`src/rtl/rv_pipe_pkg.sv`:
```
// Shared pipeline definitions: RV32I opcodes, MUL/DIV FSM states and
// register-usage helpers used by the hazard and forwarding units.
package rv_pipe_pkg;

    localparam logic [6:0] OP_R     = 7'b0110011;
    localparam logic [6:0] OP_I     = 7'b0010011;
    localparam logic [6:0] OP_LOAD  = 7'b0000011;
    localparam logic [6:0] OP_S     = 7'b0100011;
    localparam logic [6:0] OP_B     = 7'b1100011;
    localparam logic [6:0] OP_JAL   = 7'b1101111;
    localparam logic [6:0] OP_JALR  = 7'b1100111;
    localparam logic [6:0] OP_LUI   = 7'b0110111;
    localparam logic [6:0] OP_AUIPC = 7'b0010111;

    typedef enum logic {
        IDLE,
        MD_BUSY
    } md_state_e;

    // Only U-type and JAL have no rs1 field.
    function automatic logic uses_rs1(input logic [6:0] op);
        return !(op == OP_LUI || op == OP_AUIPC || op == OP_JAL);
    endfunction

    function automatic logic uses_rs2(input logic [6:0] op);
        return (op == OP_R || op == OP_S || op == OP_B);
    endfunction

endpackage

```
`src/rtl/hazard_unit_md.sv`:
```
// MUL/DIV occupancy tracker: holds EX frozen for MD_LATENCY-1 cycles.
// In: clk, rst, md_start_ex. Out: freeze, md_done, busy.
module md_stall_ctrl
    import rv_pipe_pkg::*;
#(
    parameter int MD_LATENCY = 4
) (
    input  logic clk,
    input  logic rst,
    input  logic md_start_ex,
    output logic freeze,
    output logic md_done,
    output logic busy
);

    localparam int CW = $clog2(MD_LATENCY);
    localparam logic [CW-1:0] CNT_ONE  = CW'(1);
    localparam logic [CW-1:0] CNT_LAST = CW'(MD_LATENCY - 1);

    md_state_e     state_q, state_d;
    logic [CW-1:0] cnt_q, cnt_d;

    always_ff @(posedge clk) begin
        if (rst) begin
            state_q <= IDLE;
            cnt_q   <= '0;
        end else begin
            state_q <= state_d;
            cnt_q   <= cnt_d;
        end
    end

    always_comb begin
        state_d = state_q;
        cnt_d   = cnt_q;
        freeze  = 1'b0;
        md_done = 1'b0;
        busy    = 1'b0;
        unique case (state_q)
            IDLE: begin
                if (md_start_ex) begin
                    freeze  = 1'b1;
                    cnt_d   = CNT_ONE;
                    state_d = MD_BUSY;
                end
            end
            MD_BUSY: begin
                busy = 1'b1;
                // md_start_ex is a don't-care here: EX still holds the op.
                if (cnt_q != CNT_LAST) begin
                    freeze = 1'b1;
                    cnt_d  = cnt_q + CNT_ONE;
                end else begin
                    md_done = 1'b1;
                    cnt_d   = '0;
                    state_d = IDLE;
                end
            end
        endcase
        // Reset aborts any sequence without a completion pulse.
        if (rst) begin
            freeze  = 1'b0;
            md_done = 1'b0;
            busy    = 1'b0;
        end
    end

endmodule

```
`src/rtl/hazard_unit.sv`:
```
// Pipeline interlock: load-use stall, redirect flush, MUL/DIV freeze,
// plus saturating stall/flush counters. Outputs are combinational.
module hazard_unit
    import rv_pipe_pkg::*;
#(
    parameter int MD_LATENCY = 4,
    parameter int CNT_W      = 32
) (
    input  logic             clk,
    input  logic             rst,
    input  logic [4:0]       rs1_id,
    input  logic [4:0]       rs2_id,
    input  logic [6:0]       opcode_id,
    input  logic [4:0]       rd_ex,
    input  logic             MemRead_ex,
    input  logic             branch_taken_ex,
    input  logic             jump_ex,
    input  logic             md_start_ex,
    output logic             pc_write,
    output logic             ifid_write,
    output logic             ifid_flush,
    output logic             idex_write,
    output logic             idex_bubble,
    output logic             exmem_bubble,
    output logic             md_done,
    output logic             load_use,
    output logic             busy,
    output logic [CNT_W-1:0] stall_cnt,
    output logic [CNT_W-1:0] flush_cnt
);

    localparam logic [CNT_W-1:0] CNT_MAX = {CNT_W{1'b1}};
    localparam logic [CNT_W-1:0] CNT_ONE = CNT_W'(1);

    logic             freeze;
    logic             hit;
    logic             redirect;
    logic [CNT_W-1:0] stall_cnt_q, stall_cnt_d;
    logic [CNT_W-1:0] flush_cnt_q, flush_cnt_d;

    md_stall_ctrl #(
        .MD_LATENCY (MD_LATENCY)
    ) u_md (
        .clk         (clk),
        .rst         (rst),
        .md_start_ex (md_start_ex),
        .freeze      (freeze),
        .md_done     (md_done),
        .busy        (busy)
    );

    // Store data (rs2 of S-type) also needs the stall: no MEM->MEM path.
    assign hit = MemRead_ex && (rd_ex != 5'd0) &&
                 ((uses_rs1(opcode_id) && rd_ex == rs1_id) ||
                  (uses_rs2(opcode_id) && rd_ex == rs2_id));

    assign redirect = branch_taken_ex || jump_ex;

    always_comb begin
        pc_write     = 1'b1;
        ifid_write   = 1'b1;
        idex_write   = 1'b1;
        ifid_flush   = 1'b0;
        idex_bubble  = 1'b0;
        exmem_bubble = 1'b0;
        load_use     = 1'b0;
        if (!rst) begin
            if (freeze) begin
                pc_write     = 1'b0;
                ifid_write   = 1'b0;
                idex_write   = 1'b0;
                exmem_bubble = 1'b1;
            end else if (redirect) begin
                // Younger ID instruction is squashed, so no load-use.
                ifid_flush  = 1'b1;
                idex_bubble = 1'b1;
            end else if (hit) begin
                pc_write    = 1'b0;
                ifid_write  = 1'b0;
                idex_bubble = 1'b1;
                load_use    = 1'b1;
            end
        end
    end

    always_comb begin
        stall_cnt_d = stall_cnt_q;
        flush_cnt_d = flush_cnt_q;
        if (!pc_write && stall_cnt_q != CNT_MAX) begin
            stall_cnt_d = stall_cnt_q + CNT_ONE;
        end
        if (ifid_flush && flush_cnt_q != CNT_MAX) begin
            flush_cnt_d = flush_cnt_q + CNT_ONE;
        end
    end

    always_ff @(posedge clk) begin
        if (rst) begin
            stall_cnt_q <= '0;
            flush_cnt_q <= '0;
        end else begin
            stall_cnt_q <= stall_cnt_d;
            flush_cnt_q <= flush_cnt_d;
        end
    end

    assign stall_cnt = stall_cnt_q;
    assign flush_cnt = flush_cnt_q;

endmodule

```
`config.mk`:
```
export PLATFORM = asap7
export DESIGN_NAME = hazard_unit
export DESIGN_NICKNAME = d
export VERILOG_FILES = /design/src/rtl/rv_pipe_pkg.sv /design/src/rtl/hazard_unit_md.sv /design/src/rtl/hazard_unit.sv
export SDC_FILE = /design/constraint.sdc
export NUM_CORES = 1
export LEC_CHECK = 0
export ABC_CLOCK_PERIOD_IN_PS = 479
export BUFFER_PORTS_ARGS = -buffer_cell BUFx2_ASAP7_75t_R
export CORE_ASPECT_RATIO = 0.6
export CORE_MARGIN = 0.75
export CORE_UTILIZATION = 53
export CORNER = TC
export CTS_CLUSTER_SIZE = 14
export DETAILED_ROUTE_END_ITERATION = 16
export GPL_TIMING_DRIVEN = 0
export PLACE_DENSITY = 0.85
export SYNTH_ARGS = -nofsm -noshare
export SYNTH_HDL_FRONTEND = slang
export SYNTH_SLANG_ARGS = --single-unit
```
`constraint.sdc`:
```
# times in ps, capacitances in fF
create_clock -name clk -period 479 [get_ports clk]
set_input_delay 95.8 -clock clk [delete_from_list [all_inputs] [get_ports clk]]
set_output_delay 95.8 -clock clk [all_outputs]
set_load 0.5 [all_outputs]
```
==> run metrics, run 1 <==
status complete, no violations; final setup fails 0; drt wl/cell 1.867 um; hold depth 1; sw frac 22.92%; Inst Count DP 592; vias after detailed routing 4336; worst r2r dst stall_cnt[29]$_SDFFE_PP0P_; fmax 2.223 GHz; number of port buffers 99; Data arrival, critical path 354 ps; Tcrit/Tclk final 93.92%; reg2reg path depth 8; # rows 28; Static Leak 0.06053 uW; Netlist cell types 26; TritonCTS Buffers 9; commonest non-fill, non-tap cells in the layout 117 x BUFx2, 80 x INVx1, 67 x DFFHQNx1, 36 x AND3x1, 28 x OR3x1; Hold WC Path Type register to register; Power Internal 253.2 uW; Clk Latency, worst-skew pair 62 ps; reg2reg start stall_cnt[1]$_SDFFE_PP0P_; cell area after synthesis 52.78 um^2; Antenna diodes 0; Most Frequent Cell on Critical Path BUFx2; RD Place Congestion 0.6026; Crit path max-delay family buffers and inverters; post-synth top area cell DFFHQNx1; clock group share of total power 39.8%; Die Y 9.230 um; Worst Setup SP u_md.state_q$_DFF_P_; Cell Count, Final, Fillers Out 607; DRC 0; vias in the first global route 4142; CP required 383 ps; Die Area 132.8 um^2; Worst Tran Pin Value 81.51 ps; clk buf depth 2; fraction of layout cells with a size suffix above 1 37.21%; largest net degree at the start of global routing 12; Worst-path clk slew 20 ps; CTS root buf BUFx4; Clock Sinks 67; First-pass DRT Iterations 4; worst clock skew 4.213 ps; cts hold-fix bufs 0; maxcap violations 0; commonest non-fill, non-tap cell in the layout BUFx2; Setup crit start kind register; Worst VDD drop 2.181 mV; Antenna Nets Post-Route 0; TritonCTS clock tree done; Fill cells 538; total congestion overflow 0; CP max stage delay 66 ps; Hold Startpoint stall_cnt[12]$_SDFFE_PP0P_; Syn. warnings 1; core area 97.16 um^2; switching pwr 75.29 uW; mean area per synthesized cell 0.1208 um^2; final hold vios 0; synth-to-layout area growth 20.44%; max_slew headroom 74.53%; R2R Setup Slk 57 ps; WHS Endpoint stall_cnt[12]$_SDFFE_PP0P_; # IOs 101; total power 328.5 uW; slowest CP cell DFFHQNx1; first-pass GRT wire length 1850 um; synthesized flop and latch total 67; Synth Instances 437; crit path cell chain OR3x1 > OAI21x1 > NOR2x1 > AO21x2 > INVx2 > BUFx2 > BUFx2; WS Path Type register to primary output; register area share after synthesis 37.02%; starting density of the core 54.32%; combinational power share 9.2%; Setup crit end kind primary output; RSZ-0062 raised after global routing no; H-tree depth 3; via density per instance 7.143; Final Util 65.43%; register share of total power 51.0%; Die X 14.38 um; ranking of synthesized cells by area DFFHQNx1 37%, INVx1 6.7%, AND3x1 6.0%; Final HPWL DP 891.3 um; fin crit period 449.9 ps; critical path fanouts, max 18; Slew Viols, Final 0; GR Util All Layers 10.66%; power per cell area 5168 nW/um^2; Synth top area share 37.02%; syn nets 465; post-detailed-routing wire length 1133 um; Nets 575; drt initial violations 132; CP bufs+invs 3
[power by group through the flow]
stage	Clock [uW]	Combinational (uW)	Sequential, uW
after floorplan	0	20.1	174
after global placement	0	29.4	174
after detailed placement	0	29.9	175
after CTS	131	30.1	168
after global routing	136	31.8	168
final	131	30.1	168
[Yosys cell counts, drive strengths merged]
library cell,number
BUF,19
NOR2,19
OR5,4
AND5,2
OA211,12
OR3,28
AO32,2
OR2,11
AO31,1
AO21,24
OA21,17
NAND3,1
AOI21,12
AOI211,4
INV,81
AOI221,2
AND2,10
AND4,13
NAND2,14
NOR3,6
OR4,21
XNOR2,19
OAI21,12
DFFHQN,67
AND3,36
[stage by stage]
stage / instance area [um^2] / setup TNS [ps] / hold slack, ps / setup WS (ps)
3_3_place_gp: 61.63 / -12.86 / 59.74 / -12.86
5_1_grt: 63.57 / 0 / 64.84 / 8.290
6_report: 63.57 / 0 / 61.09 / 29.14
3_5_place_dp: 61.63 / -16.14 / 61.49 / -16.14
2_1_floorplan: 52.78 / 0 / 56.85 / 57.63
4_1_cts: 63.55 / 0 / 61.51 / 5.093
[cell families after synthesis]
family | Yosys count | share of synthesized area, %
XOR/XNOR | 19 | 5.773
AO/OA/AOI/OAI | 86 | 18.20
AND/OR/NAND/NOR | 165 | 29.59
buffers and inverters | 100 | 9.420
flip-flops | 67 | 37.02
[how the worst max path moves through the flow]
| stage | endpoint | cells after the start |
|---|---|---|
| after CTS | pc_write | 8 |
| final | pc_write | 7 |
| after global placement | pc_write | 10 |
| after detailed placement | pc_write | 10 |
| after floorplan | pc_write | 8 |
| after global routing | pc_write | 7 |
[metal layers]
metal	part of all wire (%)	wire [um]	GRT usage, %	up-vias
M1	-	-	-	1701
M2	42	473	25.45	2264
M3	43	482	18.92	319
M4	13	143	5.030	52
M5	2.9	33	2.762	0
M6	0	0	0	0
M7	0	0	0	-
[sequential cells by signal, indices dropped and copies added (netlist names)]
signal        flops
stall_cnt        32
u_md.cnt_q        2
flush_cnt        32
u_md.state_q      1
[area by class of cell]
| cell class | count | area [um^2] | area share, % |
|---|---|---|---|
| buffer | 18 | 1.356 | 2.133 |
| clock buffer | 15 | 1.895 | 2.982 |
| timing repair buffer | 100 | 7.305 | 11.49 |
| sequential | 67 | 19.54 | 30.73 |
| tap | 56 | 1.633 | 2.569 |
| multi-input combinational | 270 | 28.29 | 44.50 |
| inverter | 81 | 3.558 | 5.596 |
[what timing repair did]
action / 4_1_cts / 5_1_grt
hold endpoints to repair: 0 / 0
setup endpoints to repair: 2 / 1
gates resized for setup: 2 / 0
setup buffers: 0 / 1
(Power assumes the default switching activity.)
==> run 2: changes to the inputs <==
--- a/config.mk
+++ b/config.mk
@@ -6,7 +6,7 @@
 export NUM_CORES = 1
 export LEC_CHECK = 0
 export ABC_CLOCK_PERIOD_IN_PS = 479
-export BUFFER_PORTS_ARGS = -buffer_cell BUFx2_ASAP7_75t_R
+export BUFFER_PORTS_ARGS = -buffer_cell BUFx4_ASAP7_75t_R
 export CORE_ASPECT_RATIO = 0.6
 export CORE_MARGIN = 0.75
 export CORE_UTILIZATION = 53
==> run metrics, run 2 (synthesized netlist as in run 1, its figures left out) <==
status complete, no violations; # IOs 101 (unchanged); drt wl/cell 1.905 um (+2.0%); critical path fanouts, max 18 (unchanged); crit path cell chain OR3x1 > OAI21x1 > NOR2x1 > AO21x2 > INVx2 > BUFx2 > BUFx4; fin crit period 459.3 ps (+9.454 ps); Inst Count DP 592 (unchanged); vias after detailed routing 4317 (-0.44%); commonest non-fill, non-tap cell in the layout BUFx4; fmax 2.177 GHz (-2.1%); routed wl M3 514 um (+6.6%); TritonCTS Buffers 9 (unchanged); Worst VDD drop 1.603 mV (-27%); RSZ-0062 raised after global routing no; synth-to-layout area growth 26.55%; Worst Tran Pin Value 79.58 ps (-1.929 ps); commonest non-fill, non-tap cells in the layout 108 x BUFx4, 80 x INVx1, 67 x DFFHQNx1, 36 x AND3x1, 28 x OR3x1; clk buf depth 2 (unchanged); worst clock skew 4.946 ps (+0.7333 ps); Static Leak 0.06926 uW (+14%); DRC 0 (unchanged); switching pwr 83.37 uW (+11%); slowest CP cell DFFHQNx1; max_slew headroom 75.13% (+0.60 points); Power Internal 265.5 uW (+4.8%); Die X 14.38 um (unchanged); number of port buffers 99 (unchanged); clock group share of total power 42.5% (+2.7 points); Min Hold Slack 60.64 ps (-0.4592 ps); drt initial violations 91 (-31%); Fill cells 512 (-4.8%); via density per instance 7.100 (-0.60%); combinational power share 9.5% (+0.3 points); # rows 28 (unchanged); Setup crit start kind register; Antenna diodes 0 (unchanged); starting density of the core 54.32% (unchanged); Worst-path clk slew 25 ps (+4 ps); CP max stage delay 67 ps (about the same); register share of total power 48.0% (-3.0 points); vias in the first global route 4011 (-3.2%); Die Y 9.230 um (unchanged); GR Util All Layers 10.99% (+0.33 points); Nets 575 (unchanged); post-detailed-routing wire length 1158 um (+2.2%); CP required 383 ps (about the same); Clock Sinks 67 (unchanged); Tcrit/Tclk final 95.89% (+2.0 points); core area 97.16 um^2 (unchanged); Data arrival, critical path 364 ps (+9 ps); power per cell area 5224 nW/um^2 (+1.1%); Final HPWL DP 909.2 um (+2.0%); first-pass GRT wire length 1892 um (+2.3%); CTS root buf BUFx4; wl on M2 473 um (unchanged); Setup crit end kind primary output; fraction of layout cells with a size suffix above 1 37.32% (+0.11 points); final setup fails 0 (unchanged); setup total negative slack 0 ps (unchanged); cts hold-fix bufs 0 (unchanged); H-tree depth 3 (unchanged); Die Area 132.8 um^2 (unchanged); total congestion overflow 0 (unchanged); final hold vios 0 (unchanged); Antenna Nets Post-Route 0 (unchanged); TritonCTS clock tree done; RD Place Congestion 0.5903 (-2.0%); largest net degree at the start of global routing 19 (+7); First-pass DRT Iterations 3 (-1); sw frac 23.90% (+0.98 points); M4 routed WL 140 um (-2.1%); Slew Viols, Final 0 (unchanged); Hold WC Path Type register to register; maxcap violations 0 (unchanged); Clk Latency, worst-skew pair 64 ps (+2 ps); Cell Count, Final, Fillers Out 608 (+0.16%); WS Path Type register to primary output
run 2: layout make-up:
class	instances	area (um^2)	share of cell area, %
Multi-Input combinational cell	270	28.29	42.35
Buffer	18	1.356	2.030
Clock buffer	14	1.997	2.991
Timing Repair Buffer	100	10.19	15.26
Tap cell	56	1.633	2.445
Inverter	81	3.558	5.326
Sequential cell	67	19.54	29.25
Clock inverter	2	0.2333	0.3493
run 2: critical path: cells and delay by family (launching register included):
kind,cells,cell delay [ps]
DFF,1,67
AOI/OAI and AO/OA,2,64
buffers and inverters,3,92
and+or+nand+nor,2,73
run 2: power groups by stage:
stage               Clock (uW)  Sequential [uW]  Combinational [uW]
floorplan                    0              174                20.1
global placement             0              174                32.6
detailed placement           0              175                33.0
CTS                        148              167                33.3
global route               153              167                34.9
finish                     148              167                33.3
run 2: stage by stage:
step / area [um^2] / util [%] / setup slack (ps) / total power (uW)
finish: 66.79 / 68.74 / 19.69 / 348.9
floorplan: 52.78 / - / 57.63 / 194.5
detailed placement: 64.52 / 66.40 / -27.04 / 207.5
global route: 66.79 / 68.74 / 6.802 / 355.0
global placement: 64.52 / 66.40 / -25.02 / 207.1
CTS: 66.79 / 68.74 / 22.27 / 348.8
run 2: final timing paths:
kind	start	endpoint	slack (ps)	cells after the start
worst max register to register	stall_cnt[1]$_SDFFE_PP0P_	stall_cnt[27]$_SDFFE_PP0P_	57	8
worst min-delay path	stall_cnt[12]$_SDFFE_PP0P_	stall_cnt[12]$_SDFFE_PP0P_	61	1
worst max-delay path	u_md.cnt_q[0]$_SDFFE_PP0P_	pc_write	20	7
worst min register to register	stall_cnt[12]$_SDFFE_PP0P_	stall_cnt[12]$_SDFFE_PP0P_	61	1
run 2: per-layer routing:
metal	global-route usage [%]	vias up	part of all wire [%]
M7	0	-	0
M3	19.50	320	44
M4	4.821	55	12
M5	3.048	0	2.6
M2	26.45	2240	41
M6	0	0	0
M1	-	1702	-
run 2: what timing repair did:
action	CTS	global route
setup endpoints to repair	2	0
gates resized for setup	2	0
setup buffers	1	0
==> run 3: changes to the inputs <==
--- a/config.mk
+++ b/config.mk
@@ -8,13 +8,14 @@
 export ABC_CLOCK_PERIOD_IN_PS = 479
 export BUFFER_PORTS_ARGS = -buffer_cell BUFx4_ASAP7_75t_R
 export CORE_ASPECT_RATIO = 0.6
-export CORE_MARGIN = 0.75
+export CORE_MARGIN = 1
 export CORE_UTILIZATION = 53
 export CORNER = TC
 export CTS_CLUSTER_SIZE = 14
 export DETAILED_ROUTE_END_ITERATION = 16
 export GPL_TIMING_DRIVEN = 0
 export PLACE_DENSITY = 0.85
+export SLEW_MARGIN = 0
 export SYNTH_ARGS = -nofsm -noshare
 export SYNTH_HDL_FRONTEND = slang
 export SYNTH_SLANG_ARGS = --single-unit
==> run metrics, run 3 (synthesized netlist as in run 1, its figures left out) <==
WS Path Type register to primary output; # IOs 101 (unchanged); fmax 2.193 GHz (+0.72%); fin crit period 456.0 ps (-3.266 ps); GR Util All Layers 9.931% (-1.1 points); Clk Latency, worst-skew pair 63 ps (about the same); final hold vios 0 (unchanged); Antenna diodes 0 (unchanged); CP max stage delay 66 ps (about the same); drt wl/cell 1.913 um (+0.43%); max_slew headroom 75.80% (+0.67 points); Setup crit end kind primary output; crit path cell chain OR3x1 > OAI21x1 > NOR2x1 > AO21x2 > INVx2 > BUFx2 > BUFx4; fraction of layout cells with a size suffix above 1 37.32% (unchanged); post-detailed-routing wire length 1163 um (+0.43%); CTS root buf BUFx4; Static Leak 0.06887 uW (-0.57%); Die X 14.88 um (+3.5%); power per cell area 5047 nW/um^2 (-3.4%); slowest CP cell DFFHQNx1; CP required 383 ps (about the same); Setup crit start kind register; total congestion overflow 0 (unchanged); core area 97.16 um^2 (unchanged); drt initial violations 106 (+16%); Final HPWL DP 928.3 um (+2.1%); RSZ-0062 raised after global routing no; total power 336.0 uW (-3.7%); largest net degree at the start of global routing 12 (-7); synth-to-layout area growth 26.13%; commonest non-fill, non-tap cells in the layout 108 x BUFx4, 80 x INVx1, 67 x DFFHQNx1, 36 x AND3x1, 28 x OR3x1; reg2reg start stall_cnt[1]$_SDFFE_PP0P_; Worst VDD drop 1.664 mV (+3.8%); maxcap violations 0 (unchanged); Die Area 144.8 um^2 (+9.1%); clk buf depth 2 (unchanged); First-pass DRT Iterations 4 (+1); Tcrit/Tclk final 95.21% (-0.68 points); number of port buffers 99 (unchanged); RD Place Congestion 0.5757 (-2.5%); vias after detailed routing 4349 (+0.74%); CP bufs+invs 3 (unchanged); Slew Viols, Final 0 (unchanged); worst clock skew 4.641 ps (-0.3049 ps); starting density of the core 54.32% (unchanged); Die Y 9.730 um (+5.4%); Worst-path clk slew 23 ps (about the same); via density per instance 7.153 (+0.74%); Fill cells 546 (+6.6%); H-tree depth 3 (unchanged); first-pass GRT wire length 1895 um (+0.16%); Data arrival, critical path 360 ps (-3 ps); Clock Sinks 67 (unchanged); critical path fanouts, max 18 (unchanged); DRC 0 (unchanged); Worst Tran Pin Value 77.44 ps (-2.144 ps); TritonCTS clock tree done; final setup fails 0 (unchanged); Nets 575 (unchanged); Final Util 68.52% (-0.23 points); commonest non-fill, non-tap cell in the layout BUFx4; # rows 28 (unchanged); Hold WC Path Type register to register; Crit path max-delay family buffers and inverters; Antenna Nets Post-Route 0 (unchanged); vias in the first global route 4046 (+0.87%); status complete, no violations; TritonCTS Buffers 9 (unchanged); Worst Setup SP u_md.cnt_q[0]$_SDFFE_PP0P_; Hold Startpoint stall_cnt[12]$_SDFFE_PP0P_; cts hold-fix bufs 0 (unchanged)
[run 3: final cells by class]
cell class / count / area, um^2 / share of cell area (%)
Clock inverter: 2 / 0.1458 / 0.2190
Multi-Input combinational cell: 270 / 28.29 / 42.49
Buffer: 18 / 1.356 / 2.037
Sequential cell: 67 / 19.54 / 29.35
Inverter: 81 / 3.558 / 5.344
Tap cell: 56 / 1.633 / 2.453
Clock buffer: 14 / 1.866 / 2.803
Timing Repair Buffer: 100 / 10.19 / 15.31
[run 3: routing by layer]
layer / track usage, % / wire length, um
M7: 0 / 0
M6: 0 / 0
M5: 2.887 / 36
M4: 5.063 / 155
M3: 17.05 / 498
M2: 23.84 / 473
[run 3: final timing paths]
kind                                end  slack [ps]  cells after the start
max                            pc_write          23                      7
min          stall_cnt[12]$_SDFFE_PP0P_          60                      1
max reg2reg  stall_cnt[29]$_SDFFE_PP0P_          56                      8
min reg2reg  stall_cnt[12]$_SDFFE_PP0P_          60                      1
[run 3: power breakdown]
| group | internal [uW] | switching (uW) |
|---|---|---|
| sequential | 166 | 1.46 |
| combinational | 17.3 | 15.9 |
| clock | 74.4 | 61.0 |
[run 3: through the flow]
step | setup slack, ps | hold WS (ps) | cells | setup TNS, ps | instance area [um^2]
floorplan | 57.63 | 56.85 | 437 | 0 | 52.78
global placement | -26.03 | 60.11 | 592 | -35.54 | 64.52
detailed placement | -27.01 | 60.70 | 592 | -37.44 | 64.52
CTS | 3.319 | 60.60 | 609 | 0 | 66.65
global route | 4.376 | 64.01 | 608 | 0 | 66.57
finish | 22.96 | 60.32 | 608 | 0 | 66.57
[run 3: repair_timing]
item | 4_1_cts | 5_1_grt
setup buffers | 1 | 0
resized for setup | 2 | 0
setup endpoints to repair | 2 | 1
